## src/rtl/vga_timing_gen.sv

```systemverilog
// rtl/vga_timing_gen.sv - VGA raster timing generator with optional external sync lock (VGA_EXT_LOCK_EN)
// Column/row counters with boundary-stepped region FSMs; every output is registered from the next-state counters.
module vga_timing_gen #(
    parameter int   H_VISIBLE = 800,
    parameter int   H_FRONT   = 40,
    parameter int   H_SYNC    = 128,
    parameter int   H_BACK    = 88,
    parameter int   V_VISIBLE = 600,
    parameter int   V_FRONT   = 1,
    parameter int   V_SYNC    = 4,
    parameter int   V_BACK    = 23,
    parameter logic H_POL     = 1'b1,
    parameter logic V_POL     = 1'b1,
    parameter int   COL_W     = 12,
    parameter int   ROW_W     = 11
) (
    input  logic             clock,
    input  logic             reset,
    input  logic             enable,
`ifdef VGA_EXT_LOCK_EN
    input  logic             ext_hsync,
    input  logic             ext_vsync,
    output logic             locked,
`endif
    output logic [COL_W-1:0] display_col,
    output logic [ROW_W-1:0] display_row,
    output logic             visible,
    output logic             hsync,
    output logic             vsync,
    output logic             line_start,
    output logic             frame_start
);

    localparam int H_TOTAL = H_VISIBLE + H_FRONT + H_SYNC + H_BACK;
    localparam int V_TOTAL = V_VISIBLE + V_FRONT + V_SYNC + V_BACK;

    localparam logic [COL_W-1:0] H_LAST        = COL_W'(H_TOTAL - 1);
    localparam logic [COL_W-1:0] H_FRONT_START = COL_W'(H_VISIBLE);
    localparam logic [COL_W-1:0] H_SYNC_START  = COL_W'(H_VISIBLE + H_FRONT);
    localparam logic [COL_W-1:0] H_BACK_START  = COL_W'(H_VISIBLE + H_FRONT + H_SYNC);
    localparam logic [ROW_W-1:0] V_LAST        = ROW_W'(V_TOTAL - 1);
    localparam logic [ROW_W-1:0] V_FRONT_START = ROW_W'(V_VISIBLE);
    localparam logic [ROW_W-1:0] V_SYNC_START  = ROW_W'(V_VISIBLE + V_FRONT);
    localparam logic [ROW_W-1:0] V_BACK_START  = ROW_W'(V_VISIBLE + V_FRONT + V_SYNC);

    typedef enum logic [1:0] {ST_ACTIVE, ST_FRONT, ST_SYNC, ST_BACK} region_e;

    region_e          h_state_q, v_state_q;
    logic [COL_W-1:0] col_q, col_d;
    logic [ROW_W-1:0] row_q, row_d, row_inc;
    logic             visible_q, hsync_q, vsync_q, line_start_q, frame_start_q;
    logic             hs_apply, vs_apply;

`ifdef VGA_EXT_LOCK_EN
    // [0],[1] form the synchroniser, [2] is the previous synchronised level for edge detection.
    logic [2:0] hs_sync_q, vs_sync_q;
    logic       hs_pend_q, vs_pend_q, locked_q;
    logic       hs_req, vs_req;

    assign hs_req   = hs_pend_q | ((hs_sync_q[1] == H_POL) && (hs_sync_q[2] != H_POL));
    assign vs_req   = vs_pend_q | ((vs_sync_q[1] == V_POL) && (vs_sync_q[2] != V_POL));
    assign vs_apply = enable & vs_req;
    assign hs_apply = enable & hs_req & ~vs_req;
    assign locked   = locked_q;

    always_ff @(posedge clock) begin
        if (reset) begin
            hs_sync_q <= {3{~H_POL}};
            vs_sync_q <= {3{~V_POL}};
            hs_pend_q <= 1'b0;
            vs_pend_q <= 1'b0;
            locked_q  <= 1'b0;
        end else begin
            hs_sync_q <= {hs_sync_q[1:0], ext_hsync};
            vs_sync_q <= {vs_sync_q[1:0], ext_vsync};
            if (enable) begin
                hs_pend_q <= 1'b0;
                vs_pend_q <= 1'b0;
            end else begin
                hs_pend_q <= hs_req;
                vs_pend_q <= vs_req;
            end
            // Lock means the external line edge lands exactly where the free-running line would wrap.
            if (vs_apply) begin
                if (col_q != H_LAST) locked_q <= 1'b0;
            end else if (hs_apply) begin
                locked_q <= (col_q == H_LAST);
            end
        end
    end
`else
    assign hs_apply = 1'b0;
    assign vs_apply = 1'b0;
`endif

    assign row_inc = (row_q == V_LAST) ? '0 : row_q + 1'b1;

    always_comb begin
        col_d = col_q;
        row_d = row_q;
        if (enable) begin
            if (vs_apply) begin
                col_d = '0;
                row_d = '0;
            end else if (hs_apply || (col_q == H_LAST)) begin
                col_d = '0;
                row_d = row_inc;
            end else begin
                col_d = col_q + 1'b1;
            end
        end
    end

    always_ff @(posedge clock) begin
        if (reset) begin
            col_q         <= H_LAST;
            row_q         <= V_LAST;
            visible_q     <= 1'b0;
            line_start_q  <= 1'b0;
            frame_start_q <= 1'b0;
        end else begin
            col_q         <= col_d;
            row_q         <= row_d;
            line_start_q  <= enable && (col_d == '0);
            frame_start_q <= enable && (col_d == '0) && (row_d == '0);
            if (enable) begin
                visible_q <= (col_d < H_FRONT_START) && (row_d < V_FRONT_START);
            end
        end
    end

    always_ff @(posedge clock) begin
        if (reset) begin
            h_state_q <= ST_BACK;
            hsync_q   <= ~H_POL;
        end else if (enable) begin
            if (col_d == '0) begin
                h_state_q <= ST_ACTIVE;
                hsync_q   <= ~H_POL;
            end else begin
                case (h_state_q)
                    ST_ACTIVE: if (col_d == H_FRONT_START) begin
                        h_state_q <= ST_FRONT;
                        hsync_q   <= ~H_POL;
                    end
                    ST_FRONT: if (col_d == H_SYNC_START) begin
                        h_state_q <= ST_SYNC;
                        hsync_q   <= H_POL;
                    end
                    ST_SYNC: if (col_d == H_BACK_START) begin
                        h_state_q <= ST_BACK;
                        hsync_q   <= ~H_POL;
                    end
                    default: ;
                endcase
            end
        end
    end

    // The vertical machine only moves when a new line begins, so vsync spans whole rows.
    always_ff @(posedge clock) begin
        if (reset) begin
            v_state_q <= ST_BACK;
            vsync_q   <= ~V_POL;
        end else if (enable && (col_d == '0)) begin
            if (row_d == '0) begin
                v_state_q <= ST_ACTIVE;
                vsync_q   <= ~V_POL;
            end else begin
                case (v_state_q)
                    ST_ACTIVE: if (row_d == V_FRONT_START) begin
                        v_state_q <= ST_FRONT;
                        vsync_q   <= ~V_POL;
                    end
                    ST_FRONT: if (row_d == V_SYNC_START) begin
                        v_state_q <= ST_SYNC;
                        vsync_q   <= V_POL;
                    end
                    ST_SYNC: if (row_d == V_BACK_START) begin
                        v_state_q <= ST_BACK;
                        vsync_q   <= ~V_POL;
                    end
                    default: ;
                endcase
            end
        end
    end

    assign display_col = col_q;
    assign display_row = row_q;
    assign visible     = visible_q;
    assign hsync       = hsync_q;
    assign vsync       = vsync_q;
    assign line_start  = line_start_q;
    assign frame_start = frame_start_q;

endmodule

```

## config.mk

```make
export PLATFORM = ihp-sg13g2
export DESIGN_NAME = vga_timing_gen
export DESIGN_NICKNAME = d
export VERILOG_FILES = /design/src/rtl/vga_timing_gen.sv
export SDC_FILE = /design/constraint.sdc
export NUM_CORES = 1
export LEC_CHECK = 0
export ABC_CLOCK_PERIOD_IN_PS = 1900
export BUFFER_PORTS_ARGS = -buffer_cell sg13g2_buf_2
export CAP_MARGIN = 20
export CORE_ASPECT_RATIO = 1.25
export CORE_MARGIN = 20
export CORE_UTILIZATION = 35
export CTS_BUF_LIST = sg13g2_buf_8
export CTS_CLUSTER_DIAMETER = 200
export CTS_CLUSTER_SIZE = 6
export DETAILED_ROUTE_END_ITERATION = 12
export PLACE_DENSITY_LB_ADDON = 0.3
export SYNTH_ARGS = -nofsm -noshare
export SYNTH_HDL_FRONTEND = slang
export SYNTH_SLANG_ARGS = --single-unit
```

## constraint.sdc

```tcl
create_clock -name clock -period 1.9 [get_ports clock]
set_input_delay 0.38 -clock clock [delete_from_list [all_inputs] [get_ports clock]]
set_output_delay 0.38 -clock clock [all_outputs]
set_load 0.01 [all_outputs]
```

## ihp-sg13g2_excerpts/config.mk

```make
# Some lines of ihp-sg13g2/config.mk
# The design's config.mk overrides what is set with ?=.
export DONT_USE_CELLS += \
sg13g2_lgcp_1 \
sg13g2_sighold \
sg13g2_slgcp_1 \
sg13g2_dfrbp_2
export CORE_MARGIN ?= 17.5
export PLACE_DENSITY ?= 0.65
export MIN_ROUTING_LAYER    ?= Metal2
export MAX_ROUTING_LAYER    ?= Metal5
```

## ihp-sg13g2_excerpts/tech.lef

```lef
# Some lines of ihp-sg13g2/lef/sg13g2_tech.lef
LAYER Metal1
  TYPE ROUTING ;
  DIRECTION HORIZONTAL ;
  PITCH 0.42 ;
  WIDTH 0.16 ;
END Metal1
LAYER Metal2
  TYPE ROUTING ;
  DIRECTION VERTICAL ;
  PITCH 0.48 ;
  WIDTH 0.20 ;
END Metal2
LAYER Metal3
  TYPE ROUTING ;
  DIRECTION HORIZONTAL ;
  PITCH 0.42 ;
  WIDTH 0.20 ;
END Metal3
LAYER Metal4
  TYPE ROUTING ;
  DIRECTION VERTICAL ;
  PITCH 0.48 ;
  WIDTH 0.20 ;
END Metal4
LAYER Metal5
  TYPE ROUTING ;
  DIRECTION HORIZONTAL ;
  PITCH 0.42 ;
  WIDTH 0.20 ;
END Metal5
# Some lines of ihp-sg13g2/lef/sg13g2_stdcell.lef
SITE CoreSite
  CLASS CORE ;
  SIZE 0.48 BY 3.78 ;
END CoreSite
```

## ihp-sg13g2_excerpts/setRC.tcl

```tcl
# Some lines of ihp-sg13g2/setRC.tcl
# Resistance in kohm and capacitance in pF, per um of wire. Final timing uses extracted values instead.
set_layer_rc -layer Metal2 -resistance 2.53519E-03 -capacitance 1.69121E-04
set_layer_rc -layer Metal3 -resistance 1.54329E-03 -capacitance 1.82832E-04
set_layer_rc -layer Metal4 -resistance 6.31424E-04 -capacitance 1.66454E-04
set_layer_rc -layer Metal5 -resistance 6.84051E-04 -capacitance 8.57431E-05
set_wire_rc -signal -resistance 2.07259E-03 -capacitance 1.73072E-04
set_wire_rc -clock -resistance 2.48603E-03 -capacitance 1.44812E-04
```

## ihp-sg13g2_excerpts/cells.lib

```liberty
/* Parts of the Liberty data used for synthesis and timing (excerpt, values as in the source). It
   holds, for a selection of cell families, the type with the most total area after synthesis of run
   1. It also covers part of the worst setup path after synthesis of run 1. Some of that path's arcs
   have their delay table, with only the index points near the path's slews and loads. Where several
   tables fit an arc's edges, the slowest sets its delay; tables that set no delay on this path are
   left out. The other tables are samples, cut to their first index points. Everything else is left
   out. */
/* ihp-sg13g2/lib/sg13g2_stdcell_typ_1p20V_25C.lib */
library (sg13g2_stdcell_typ_1p20V_25C) {
  delay_model : table_lookup;
  capacitive_load_unit (1,pf);
  leakage_power_unit : "1pW";
  time_unit : "1ns";
  voltage_unit : "1V";
  nom_temperature : 25;
  nom_voltage : 1.2;
  operating_conditions (sg13g2_stdcell_typ_1p20V_25C) {
    process : 1;
    temperature : 25;
    voltage : 1.2;
  }
  lu_table_template (TIMING_DELAY_7x7ds1) {
    variable_1 : input_net_transition;
    variable_2 : total_output_net_capacitance;
  }
  power_lut_template (passive_POWER_7x1ds1) {
    variable_1 : input_transition_time;
  }
  cell (sg13g2_and4_1) {
    area : 14.5152;
    pin (X) {
      direction : "output";
      function : "(A*B*C*D)";
      timing () {
        related_pin : "A";
        timing_sense : positive_unate;
        timing_type : combinational;
        cell_rise (TIMING_DELAY_7x7ds1) {
          index_1 ("0.0186, 0.0966");
          index_2 ("0.001, 0.0234, 0.039");
          values ( \
            "0.113783, 0.19665, 0.242218", \
            "0.14386, 0.227413, 0.2729" \
          );
        }
      }
    }
    pin (A) {
      direction : "input";
      capacitance : 0.00236977;
    }
    pin (B) {
      direction : "input";
      capacitance : 0.00249579;
    }
    pin (C) {
      direction : "input";
      capacitance : 0.00249119;
    }
    pin (D) {
      direction : "input";
      capacitance : 0.00249915;
    }
  }
  cell (sg13g2_buf_4) {
    area : 14.5152;
    pin (X) {
      direction : "output";
      function : "A";
      timing () {
        related_pin : "A";
        timing_sense : positive_unate;
        timing_type : combinational;
        cell_fall (TIMING_DELAY_7x7ds1) {
          index_1 ("0.0966, 0.174");
          index_2 ("0.001, 0.0936, 0.156");
          values ( \
            "0.0998451, 0.165055, 0.200625", \
            "0.124525, 0.191821, 0.227359" \
          );
        }
      }
    }
    pin (A) {
      direction : "input";
      capacitance : 0.00370215;
    }
  }
  cell (sg13g2_dfrbpq_1) {
    area : 48.9888;
    cell_leakage_power : 510.516;
    pin (Q) {
      direction : "output";
      function : "IQ";
    }
    pin (CLK) {
      direction : "input";
      capacitance : 0.00276968;
      internal_power () {
        rise_power (passive_POWER_7x1ds1) {
          index_1 ("0.0186, 0.0966, 0.174");
          values ( \
            "0.0110468, 0.0106605, 0.0106869" \
          );
        }
      }
    }
    pin (D) {
      direction : "input";
      capacitance : 0.00141962;
    }
    pin (RESET_B) {
      direction : "input";
      capacitance : 0.00508666;
    }
    ff (IQ,IQN) {
      clear : "RESET_B'";
      clocked_on : "CLK";
      next_state : "D";
    }
  }
  cell (sg13g2_mux2_1) {
    area : 18.144;
    pin (X) {
      direction : "output";
      function : "(!S*A0)+(S*A1)";
      timing () {
        related_pin : "S";
        timing_sense : negative_unate;
        timing_type : combinational;
        when : "(A0 * !A1)";
        cell_fall (TIMING_DELAY_7x7ds1) {
          index_1 ("0.0966, 0.174");
          index_2 ("0.001, 0.0234");
          values ( \
            "0.171992, 0.237997", \
            "0.193266, 0.259153" \
          );
        }
      }
    }
    pin (A0) {
      direction : "input";
      capacitance : 0.00278055;
    }
    pin (A1) {
      direction : "input";
      capacitance : 0.00288461;
    }
    pin (S) {
      direction : "input";
      capacitance : 0.00505031;
    }
  }
  cell (sg13g2_nand3_1) {
    area : 9.072;
    pin (Y) {
      direction : "output";
      function : "!(A*B*C)";
      timing () {
        related_pin : "C";
        timing_sense : negative_unate;
        timing_type : combinational;
        cell_fall (TIMING_DELAY_7x7ds1) {
          index_1 ("0.0186, 0.0966");
          index_2 ("0.001, 0.0234");
          values ( \
            "0.0571511, 0.192513", \
            "0.0828929, 0.223763" \
          );
        }
      }
    }
    pin (A) {
      direction : "input";
      capacitance : 0.00287977;
    }
    pin (B) {
      direction : "input";
      capacitance : 0.00300949;
    }
    pin (C) {
      direction : "input";
      capacitance : 0.00297917;
    }
  }
  cell (sg13g2_nor2_1) {
    area : 7.2576;
    cell_leakage_power : 82.9235;
    pin (Y) {
      direction : "output";
      function : "!(A+B)";
    }
    pin (A) {
      direction : "input";
      capacitance : 0.00304068;
    }
    pin (B) {
      direction : "input";
      capacitance : 0.00291906;
    }
  }
  cell (sg13g2_nor4_1) {
    area : 10.8864;
    pin (Y) {
      direction : "output";
      function : "!(A+B+C+D)";
      timing () {
        related_pin : "A";
        timing_sense : negative_unate;
        timing_type : combinational;
        cell_rise (TIMING_DELAY_7x7ds1) {
          index_1 ("0.0186, 0.0966");
          index_2 ("0.001, 0.0234");
          values ( \
            "0.11587, 0.382602", \
            "0.141161, 0.408673" \
          );
        }
      }
    }
    pin (A) {
      direction : "input";
      capacitance : 0.00298675;
    }
    pin (B) {
      direction : "input";
      capacitance : 0.003003;
    }
    pin (C) {
      direction : "input";
      capacitance : 0.00297233;
    }
    pin (D) {
      direction : "input";
      capacitance : 0.00283259;
    }
  }
  cell (sg13g2_nor4_2) {
    area : 21.7728;
    pin (Y) {
      direction : "output";
      function : "!(A+B+C+D)";
      timing () {
        related_pin : "A";
        timing_sense : negative_unate;
        timing_type : combinational;
        cell_rise (TIMING_DELAY_7x7ds1) {
          index_1 ("0.0186, 0.0966");
          index_2 ("0.001, 0.0468");
          values ( \
            "0.111204, 0.386114", \
            "0.13666, 0.41212" \
          );
        }
      }
    }
    pin (A) {
      direction : "input";
      capacitance : 0.00575888;
    }
    pin (B) {
      direction : "input";
      capacitance : 0.00571716;
    }
    pin (C) {
      direction : "input";
      capacitance : 0.00567206;
    }
    pin (D) {
      direction : "input";
      capacitance : 0.00553397;
    }
  }
  cell (sg13g2_o21ai_1) {
    area : 9.072;
    cell_leakage_power : 126.64;
    pin (Y) {
      direction : "output";
      function : "!((A1+A2)*B1)";
      timing () {
        related_pin : "A1";
        timing_sense : negative_unate;
        timing_type : combinational;
        cell_fall (TIMING_DELAY_7x7ds1) {
          index_1 ("0.174, 0.3294, 0.6408");
          index_2 ("0.001, 0.0234");
          values ( \
            "0.089886, 0.206298", \
            "0.11147, 0.254549", \
            "0.137592, 0.328458" \
          );
        }
      }
    }
    pin (A1) {
      direction : "input";
      capacitance : 0.00337155;
    }
    pin (A2) {
      direction : "input";
      capacitance : 0.0033406;
    }
    pin (B1) {
      direction : "input";
      capacitance : 0.00320963;
    }
  }
}
```

# The excerpt's cells in the synthesized netlist of run 1
synth_cell_usage:
  columns: ["lib_cell", "count", "total_area_um2"]
  rows:
  - ["dfrbpq_1", 32, 1567.6]
  - ["nor2_1", 24, 174.2]
  - ["o21ai_1", 19, 172.4]
  - ["nand3_1", 14, 127.0]
  - ["mux2_1", 6, 108.9]
  - ["nor4_1", 8, 87.1]
  - ["and4_1", 4, 58.1]
  - ["nor4_2", 2, 43.5]
  - ["buf_4", 1, 14.5]
  - ["other types (24)", 127, 1275.5]
  - ["all cells", 237, 3628.8]

# Worst setup path after synthesis of run 1, arc by arc
# Ideal clock, no wire load.
synth_path_start:
  path_kind: "input -> register"
  input_arrival_ns: 0.3800
synth_arcs:
  columns: ["lib_cell", "pins", "edges", "input_transition_ns", "output_load_pF", "cell_delay_ns"]
  rows:
  - ["and4_1", "A -> X", "rise -> rise", 0.0000, 0.0087, 0.1351]
  - ["buf_8", "A -> X", "rise -> rise", 0.0614, 0.0291, 0.0877]
  - ["nand3_1", "C -> Y", "rise -> fall", 0.0298, 0.0091, 0.1103]
  - ["buf_4", "A -> X", "fall -> fall", 0.1169, 0.0338, 0.1296]
  - ["nor4_2", "A -> Y", "fall -> rise", 0.0432, 0.0236, 0.2550]
  - ["o21ai_1", "A1 -> Y", "rise -> fall", 0.2583, 0.0142, 0.1790]
  - ["nor4_2", "B -> Y", "fall -> rise", 0.1277, 0.0110, 0.1991]
  - ["mux2_1", "S -> X", "rise -> fall", 0.1591, 0.0030, 0.1951]
  - ["nor4_1", "A -> Y", "fall -> rise", 0.0354, 0.0014, 0.1262]
synth_path_end:
  arrival_time_ns: 1.7971
  t_required_ns: 1.7612
  slack_ns: -0.0359

==> results by group, run 1 <==
STA
  – Max Clock Freq: 0.552 GHz
  – Final worst path period need: 1.81 ns
  – Max-fanout violation count: 0
  – Least-Margin Pin Slew: about 0.22 ns
  – Setup TNS Final: 0 ns
  – Final clock period utilization by the worst path: between 90% and 100%
  – Final setup violation count: 0
  – Worst slew margin: about nine tenths
  – Number of pins with negative max-slew slack in the final report: 0
  – Final hold viol count: 0
  – Max Clock Skew: 0.00306 ns

Logic synthesis
  – Fraction of synthesized area in multiplexers: 3.00%
  – Netlist area before placement: 3630 µm²
  – Area fraction in compound gates after synthesis: 10.9%
  – Seq/Total Area, Yosys: a little over two fifths
  – Largest family of logic cells by synthesized area: simple AND/OR/NAND/NOR gates
  – Warnings, synthesis: 1
  – Register bit total from synthesis: 32
  – Simple-Gate Fraction of Synth Area: between 30% and 40%
  – Number of instances in the synthesized netlist: between 200 and 250
  – Number of library cell types mapped by synthesis: 33
  – Mapped Avg Cell Area: 15.3 µm²
  – Share of the synthesized netlist area taken by xor and xnor gates: 7.20%

Drt
  – TritonRoute pass-1 iters: 4
  – DRT antenna net count: 0
  – Overall via count from detail_route: roughly 1900
  – Remaining routing DRC violations: 0
  – WL per Instance: between 20 and 25 µm
  – Wire length after detailed routing: between 7 and 8 mm
  – Detail-routed via count per cell: about 5.5
  – Number of DRC markers after the initial detailed-route iteration: 108

Global route
  – Global-route wire length before repair: about 12 mm
  – Sum of overflow across all layers after global routing: 0
  – Vias in the first global route: 1909
  – Largest net degree at the start of global routing: 9
  – Total Routing Usage GR: under 10%
  – Number of antenna violations at the first check in global routing: 0

Floorplanning
  – Horizontal die dimension: 131 µm
  – Area of the die: between 20000 and 25000 µm²
  – Effective utilization at floorplan: a little over a third
  – Number of rows created at floorplan: 29
  – IO Pins: 31
  – Tapcell Cnt: 0
  – Core Region: a little under 10000 µm²
  – Die Y: about 150 µm

Finish
  – Layout net count: ~360
  – Final standard cell count with taps included and fillers excluded: ~350
  – Leading cell type in the layout, fill and taps excluded: sg13g2_buf_1
  – Diode count: 0
  – Share of the core filled with cells: 47.3%
  – FILL cells: roughly 630
  – Relative area change from synthesis to final layout: 29.8%
  – Share of cells above drive strength 1: between 10% and 20%
  – Finished Cell Area: roughly 4700 µm²
  – Commonest non-fill, non-tap cells in the layout: sg13g2_buf_1 (49), sg13g2_buf_2 (33), sg13g2_tiehi (32), sg13g2_dfrbpq_1 (30), sg13g2_nor2_1 (24)

Clocking
  – Worst skew pair latency: roughly 0.17 ns
  – Clock transition at the registers of the reported paths: around 0.020 ns
  – TritonCTS clock tree: done
  – Post-CTS Hold Buffers: 0
  – Clk sink count: 32
  – Master cell of the clock root buffer: sg13g2_buf_8
  – Total CTS buffers: 9
  – Bufs on Longest Clock Path: 2
  – H-Tree Level Count: 3

Placement
  – Total placed instance area: approximately 4400 µm²
  – Routability Congestion: around 0.48
  – DPL Wire Length: 5.96 mm
  – Count of placed standard cells including taps: around 340
  – Number of input and output port buffers inserted: 30

Job
  – Maximum capacitance violations: 0

Setup path
  – Type of destination of the critical path: flip-flop
  – Arr. time, crit path: roughly 1.8 ns
  – Worst setup SP type: input pin
  – Required arrival time at the worst endpoint: 1.93 ns
  – Crit Path Category: in -> reg
  – CP max FO: 4

Run status
  – Run status: finished clean

Power
  – P_leak: roughly 340 nW
  – Peak supply drop: slightly below 4000 µV
  – Power density normalized to cell area: ~390 nW/µm²

Hold path
  – Hold Path Class: reg -> reg
-- power by group --
part           switching [W]  internal [W]  total, W
clock network       0.000184      0.000346  0.000531
registers          0.0000258      0.000934  0.000960
logic               0.000187      0.000140  0.000327
total               0.000397       0.00142   0.00182
-- worst paths after layout --
kind	start	end	slack, ns	cells after the start
worst min register to register	visible$_SDFFE_PP0P_	visible$_SDFFE_PP0P_	0.30	2
worst max-delay path	enable	v_state_q[0]$_SDFFE_PP1P_	0.09	10
worst max register to register	display_col[9]$_SDFF_PP0_	v_state_q[0]$_SDFFE_PP1P_	0.11	8
worst min-delay path	visible$_SDFFE_PP0P_	visible$_SDFFE_PP0P_	0.30	2
-- through the flow --
| stage | worst slack (ns) | hold slack, ns | power [W] |
|---|---|---|---|
| detailed placement | -0.0819 | 0.287 | 0.00128 |
| global route | -0.0117 | 0.323 | 0.00191 |
| global placement | -0.0597 | 0.289 | 0.00128 |
| finish | 0.0884 | 0.296 | 0.00182 |
| CTS | 0.0299 | 0.295 | 0.00183 |
| floorplan | -0.0234 | 0.291 | 0.00116 |
-- state kept, by name, summed over array words and instances (netlist names) --
signal	flops
vsync	1
display_col	12
line_start	1
v_state_q	2
visible	1
display_row	11
h_state_q	2
frame_start	1
hsync	1
-- critical path, stage by stage --
cell and delay (ns):
sg13g2_buf_8 0.05, sg13g2_and4_2 0.19, sg13g2_nand3_1 0.13, sg13g2_buf_1 0.10
sg13g2_a21o_1 0.10, sg13g2_a221oi_1 0.17, sg13g2_nand3_1 0.15, sg13g2_nor4_2 0.23
sg13g2_mux2_1 0.22, sg13g2_nor4_2 0.13
-- logic make-up (layout without fill, tap and decap cells) --
family          count (synthesis)  in the layout
flops                          32             32
xor+xnor                       18             18
buf+inv                        21            105
simple gates                  119            119
compound gates                 40             40
other cells                     1             32
mux                             6              6
-- layer usage --
metal | track usage [%] | wire length (µm) | up-vias
Metal1 | - | - | 1060
Metal2 | 13.9 | 4230 | 840
Metal3 | 7.64 | 2970 | 31
Metal4 | 0.328 | 238 | 0
Metal5 | 0 | 0 | -
-- synthesized netlist by cell type, drive strengths merged --
cell type / count / share of area (%)
a21oi: 12 / 3.0
a22oi: 1 / 0.30
or3: 3 / 1.1
nor2b: 3 / 0.85
or4: 1 / 0.40
xnor2: 11 / 4.4
a21o: 7 / 2.5
inv: 12 / 1.8
a221oi: 1 / 0.40
nand2: 18 / 3.6
and4: 4 / 1.6
dfrbpq: 32 / 43
nor4: 10 / 3.6
nand2b: 3 / 0.75
buf: 9 / 2.5
mux2: 6 / 3.0
nand3: 14 / 3.5
nand4: 9 / 2.7
nor2: 25 / 5.1
xor2: 7 / 2.8
o21ai: 19 / 4.8
and2: 8 / 2.0
tiehi: 1 / 0.20
or2: 5 / 1.3
nor3: 10 / 2.7
and3: 6 / 2.1
-- layout make-up --
cell class,instances,area [µm²],area share [%]
Clock buffer,9,212,4.51
Inverter,12,65.3,1.39
Multi-Input combinational cell,183,1930,41.1
Sequential cell,32,1570,33.4
Tie cell,32,232,4.93
Timing Repair Buffer,84,693,14.7
-- what timing repair did --
item / in CTS / in global routing
setup buffers: 0 / 5
resized for setup: 0 / 7
hold endpoints to repair: 0 / 0
setup endpoints to repair: 0 / 3
Power figures use the tool's default switching activity.
==> run 2: changes to the inputs <==
--- a/config.mk
+++ b/config.mk
@@ -15,7 +15,6 @@
 export CTS_CLUSTER_DIAMETER = 200
 export CTS_CLUSTER_SIZE = 6
 export DETAILED_ROUTE_END_ITERATION = 12
-export PLACE_DENSITY_LB_ADDON = 0.3
 export SYNTH_ARGS = -nofsm -noshare
 export SYNTH_HDL_FRONTEND = slang
 export SYNTH_SLANG_ARGS = --single-unit
==> results by group, run 2 (synthesized netlist as in run 1, its figures left out) <==
STA
  – Final clock period utilization by the worst path: a little over nine tenths
  – Max-fanout violation count: 0
  – Final setup violation count: 0
  – Final hold viol count: 0
  – Final setup margin: approximately 0.09 ns
  – Worst slew margin: about 90%
  – Least-Margin Pin Slew: 0.238 ns
  – Max Clock Freq: 0.552 GHz
  – Final worst path period need: 1.81 ns
  – Max Clock Skew: between 0.003 and 0.004 ns
  – Number of pins with negative max-slew slack in the final report: 0
  – Setup TNS Final: 0 ns

Finish
  – Finished Cell Area: approximately 4700 µm²
  – Leading cell type in the layout, fill and taps excluded: sg13g2_buf_1
  – Commonest non-fill, non-tap cells in the layout: sg13g2_buf_1 (43), sg13g2_buf_2 (35), sg13g2_tiehi (32), sg13g2_nor2_1 (24), sg13g2_dfrbpq_1 (24)
  – Flip-flop count of the largest register, all copies and words added: 12
  – FILL cells: between 600 and 700
  – Layout net count: between 300 and 400
  – Diode count: 0
  – Relative area change from synthesis to final layout: 29.3%
  – Share of cells above drive strength 1: 18.4%

Clocking
  – Clock transition at the registers of the reported paths: 0.02 ns
  – Clk sink count: 32
  – Bufs on Longest Clock Path: 2
  – Worst skew pair latency: between 0.15 and 0.2 ns
  – TritonCTS clock tree: done
  – Master cell of the clock root buffer: sg13g2_buf_8
  – Post-CTS Hold Buffers: 0
  – H-Tree Level Count: 3
  – Total CTS buffers: 9

Run status
  – Run status: finished clean

Floorplanning
  – IO Pins: 31
  – Area of the die: 20200 µm²
  – Core Region: between 9000 and 10000 µm²
  – Tapcell Cnt: 0
  – Effective utilization at floorplan: 36.5%
  – Horizontal die dimension: about 130 µm
  – Number of rows created at floorplan: 29
  – Die Y: about 150 µm

Power
  – Overall power consumption: approximately 0.0018 W
  – P_leak: ~340 nW
  – Peak supply drop: between 5000 and 6000 µV
  – Power density normalized to cell area: 386 nW/µm²

Global route
  – Sum of overflow across all layers after global routing: 0
  – Vias in the first global route: 1868
  – Largest net degree at the start of global routing: 9
  – Total Routing Usage GR: between 5 and 6%
  – Number of antenna violations at the first check in global routing: 0
  – Global-route wire length before repair: between 10 and 15 mm

Placement
  – DPL Wire Length: just under 6 mm
  – Number of input and output port buffers inserted: 30
  – Routability Congestion: between 0.5 and 0.6
  – Pre-CTS setup slack: -0.0884 ns
  – Total placed instance area: between 4000 and 5000 µm²

Setup path
  – CP max FO: 4
  – Required arrival time at the worst endpoint: 1.93 ns
  – Worst setup SP type: input pin
  – Type of destination of the critical path: flip-flop
  – Crit Path Category: in -> reg
  – Arr. time, crit path: between 1.5 and 2 ns

Hold path
  – Hold Path Class: reg -> reg

Drt
  – WL per Instance: ~21 µm
  – Overall via count from detail_route: 1934
  – DRT antenna net count: 0
  – Wire length after detailed routing: 7.40 mm
  – TritonRoute pass-1 iters: 4
  – Detail-routed via count per cell: 5.56
  – Number of DRC markers after the initial detailed-route iteration: 95
  – Remaining routing DRC violations: 0

Job
  – Maximum capacitance violations: 0
## run 2: cell types whose count changed in the layout (fill, tap and decap cells not counted), sizes merged
| cell | delta |
|---|---|
| buf | -4 |
## run 2: repair_timing
action	CTS	global route
resized for setup	0	13
pin swaps	1	9
endpoints found under the setup margin	1	5
setup buffers	0	3
## run 2: power by group
part | internal (W) | switching [W]
combinational | 0.000136 | 0.000178
sequential | 0.000936 | 0.0000274
clock | 0.000346 | 0.000189
## run 2: stage by stage
stage | instances | util [%] | hold WS [ns]
3_3_place_gp | 336 | 44.3 | 0.294
2_1_floorplan | 268 | - | 0.291
4_1_cts | 345 | 46.5 | 0.307
3_5_place_dp | 336 | 44.3 | 0.300
5_1_grt | 348 | 47.2 | 0.326
6_report | 348 | 47.2 | 0.301
## run 2: final timing paths
kind | startpoint | to | slack [ns] | cells past startpoint
max | enable | v_state_q[0]$_SDFFE_PP1P_ | 0.09 | 10
min | hsync$_SDFFE_PP0P_ | hsync$_SDFFE_PP0P_ | 0.30 | 2
max reg2reg | display_col[5]$_SDFF_PP0_ | v_state_q[0]$_SDFFE_PP1P_ | 0.11 | 8
min reg2reg | hsync$_SDFFE_PP0P_ | hsync$_SDFFE_PP0P_ | 0.30 | 2
## run 2: final cells by class
| type | instances | area (µm²) | area share (%) |
|---|---|---|---|
| clock buffers | 9 | 212 | 4.52 |
| inverters | 12 | 65.3 | 1.39 |
| multi-input cells | 183 | 1930 | 41.2 |
| flip-flops and latches | 32 | 1580 | 33.7 |
| tie cells | 32 | 232 | 4.95 |
| repair buffers | 80 | 668 | 14.2 |
## run 2: routing by layer
metal   share of wire [%]  up-vias  global-route usage, %  wire length (µm)
Metal5                  0        -                      0                 0
Metal4                4.4        0                  0.117               327
Metal2                 56      838                   13.9              4130
Metal1                  -     1053                      -                 -
Metal3                 40       43                   7.52              2940
## run 2: worst max-delay path: stages
cell and delay [ns]:
sg13g2_buf_8 0.05, sg13g2_and4_2 0.20, sg13g2_nand3_1 0.11, sg13g2_buf_2 0.12
sg13g2_nor4_2 0.17, sg13g2_xnor2_1 0.13, sg13g2_o21ai_1 0.12, sg13g2_nor4_2 0.21
sg13g2_mux2_1 0.21, sg13g2_nor4_2 0.13
==> run 3: changes to the inputs <==
==> constraint.sdc (replaced) <==
create_clock -name clock -period 1.9 [get_ports clock]
set_input_delay 0.475 -clock clock [delete_from_list [all_inputs] [get_ports clock]]
set_output_delay 0.475 -clock clock [all_outputs]
set_load 0.01 [all_outputs]
==> results by group, run 3 (synthesized netlist as in run 1, its figures left out) <==
Run status
  – Run status: finished clean

Clocking
  – Worst skew pair latency: 0.17 ns
  – H-Tree Level Count: 3
  – Bufs on Longest Clock Path: 2
  – Total CTS buffers: 9
  – TritonCTS clock tree: done
  – Master cell of the clock root buffer: sg13g2_buf_8
  – Clk sink count: 32
  – Clock transition at the registers of the reported paths: around 0.030 ns

STA
  – Final clock period utilization by the worst path: a little over nine tenths
  – Setup TNS Final: 0 ns
  – Max-fanout violation count: 0
  – Final setup violation count: 0
  – Number of pins with negative max-slew slack in the final report: 0
  – Max Clock Freq: about 0.53 GHz
  – Final worst path period need: 1.88 ns
  – Max Clock Skew: around 0.0070 ns
  – Hold Worst Slack: ~0.30 ns
  – Least-Margin Pin Slew: 0.211 ns
  – Final hold viol count: 0
  – Setup repair after global routing missed its margin: true
  – Worst slew margin: around nine tenths
  – Final setup margin: 0.0234 ns

Power
  – Peak supply drop: approximately 2800 µV
  – Switching fraction of total power: 22.0%
  – Net switching power: between 0.0004 and 0.0005 W
  – Sequential power share: a little over half
  – Part of the power in the clock network: 29.4%
  – Power density normalized to cell area: 382 nW/µm²
  – Proportion of power drawn by combinational gates: approximately 18%
  – Overall power consumption: 0.00182 W
  – Internal power contribution: around 0.0014 W
  – P_leak: 339 nW

Drt
  – Overall via count from detail_route: 1953
  – Wire length after detailed routing: around 7.5 mm
  – TritonRoute pass-1 iters: 4
  – Wire length on Metal4: ~180 µm
  – Number of DRC markers after the initial detailed-route iteration: 94
  – Detail Route Metal3 WL: 2.98 mm
  – Remaining routing DRC violations: 0
  – DRT antenna net count: 0
  – Wire length on Metal2: ~4.4 mm
  – WL per Instance: roughly 21 µm
  – Detail-routed via count per cell: around 5.5

Floorplanning
  – Core Region: between 9000 and 10000 µm²
  – Area of the die: just over 20000 µm²
  – Tapcell Cnt: 0
  – Die Y: ~150 µm
  – Number of rows created at floorplan: 29
  – IO Pins: 31
  – Horizontal die dimension: 131 µm
  – Effective utilization at floorplan: around 36%

Setup path
  – Arr. time, crit path: approximately 1.9 ns
  – Critical path, cell by cell: buf_16 -> and4_2 -> nand3_1 -> buf_2 -> nor4_2 -> xnor2_1 -> o21ai_1 -> nor4_2 -> mux2_1 -> nor4_2
  – Crit Path Category: in -> reg
  – Family of cells with the greatest summed delay on the critical path: simple AND/OR/NAND/NOR gates
  – Worst setup SP type: input pin
  – Type of destination of the critical path: flip-flop
  – Cell occurring most often along the worst timing path: sg13g2_nor4_2
  – Cell with the biggest individual delay on the critical path: sg13g2_nor4_2
  – Required arrival time at the worst endpoint: 1.93 ns
  – Crit path largest cell delay: roughly 0.21 ns
  – Number of buffer and inverter stages on the critical path: 2
  – CP max FO: 5

Placement
  – Routability Congestion: about 0.50
  – DPL Wire Length: between 6 and 7 mm
  – Total placed instance area: around 4500 µm²
  – Number of input and output port buffers inserted: 30
  – Pre-CTS setup slack: -0.214 ns

Finish
  – Relative area change from synthesis to final layout: 31.5%
  – Diode count: 0
  – Multi-input combinational cell area: 1930 µm²
  – FILL cells: 638
  – Share of cells above drive strength 1: ~15%
  – Layout net count: 363
  – Flip-flop count of the largest register, all copies and words added: 12
  – Seq. cell area: ~1600 µm²
  – Commonest non-fill, non-tap cells in the layout: sg13g2_buf_1 (54), sg13g2_buf_2 (34), sg13g2_dfrbpq_1 (32), sg13g2_tiehi (32), sg13g2_nor2_1 (24)
  – Finished Cell Area: ~4800 µm²
  – Leading cell type in the layout, fill and taps excluded: sg13g2_buf_1

Global route
  – Largest net degree at the start of global routing: 9
  – Vias in the first global route: ~1900
  – Global-route wire length before repair: ~11 mm
  – Total Routing Usage GR: under 10%
  – Sum of overflow across all layers after global routing: 0
  – Number of antenna violations at the first check in global routing: 0

Job
  – Maximum capacitance violations: 0

Hold path
  – Hold Path Class: reg -> reg
-- run 3: cell count changes in the layout (fill, tap and decap cells not counted), sizes merged --
| cell | before | now |
|---|---|---|
| buf | 89 | 99 |
-- run 3: tightest hold or removal path: cells and delay by family, from the launching register on --
family / cells / cell delay (ns)
AO/OA/AOI/OAI: 1 / 0.04
flip-flops: 1 / 0.18
AND/OR/NAND/NOR: 1 / 0.04
-- run 3: worst paths after layout --
| kind | from | endpoint | slack [ns] | cells past startpoint |
|---|---|---|---|---|
| min reg2reg | visible$_SDFFE_PP0P_ | visible$_SDFFE_PP0P_ | 0.30 | 2 |
| min | visible$_SDFFE_PP0P_ | visible$_SDFFE_PP0P_ | 0.30 | 2 |
| max reg2reg | display_col[0]$_SDFF_PP1_ | v_state_q[0]$_SDFFE_PP1P_ | 0.09 | 9 |
| max | enable | v_state_q[0]$_SDFFE_PP1P_ | 0.02 | 10 |
-- run 3: area by class of cell --
type                       count  area share [%]
clock buffer                   9            4.45
inverter                      12            1.37
multi-input combinational    183            40.5
sequential                    32            32.9
tie                           32            4.87
timing repair buffer          90            15.9
-- run 3: repair_timing --
action | 4_1_cts | 5_1_grt
hold buffers | 0 | 0
pin swaps | 4 | 8
setup buffers | 1 | 6
resized for setup | 0 | 4
hold endpoints to repair | 0 | 0
setup endpoints to repair | 1 | 3
-- run 3: metrics by stage --
stage	cells	util (%)
global route	358	48.0
detailed placement	343	44.8
finish	358	48.0
floorplan	268	-
global placement	343	44.8
CTS	353	47.0
-- run 3: metal layers --
| metal | track usage (%) | part of all wire, % | up-vias |
|---|---|---|---|
| Metal1 | - | - | 1076 |
| Metal2 | 14.3 | 58 | 843 |
| Metal3 | 7.26 | 39 | 34 |
| Metal4 | 0 | 2.4 | 0 |
| Metal5 | 0 | 0 | - |
-- run 3: power by group through the flow --
stage          Combinational, W  Clock (W)  Sequential, W
5_1_grt                0.000358   0.000581       0.000965
3_3_place_gp           0.000310          0       0.000967
4_1_cts                0.000316   0.000550       0.000962
3_5_place_dp           0.000314          0       0.000968
6_report               0.000325   0.000536       0.000961
2_1_floorplan          0.000174          0       0.000983
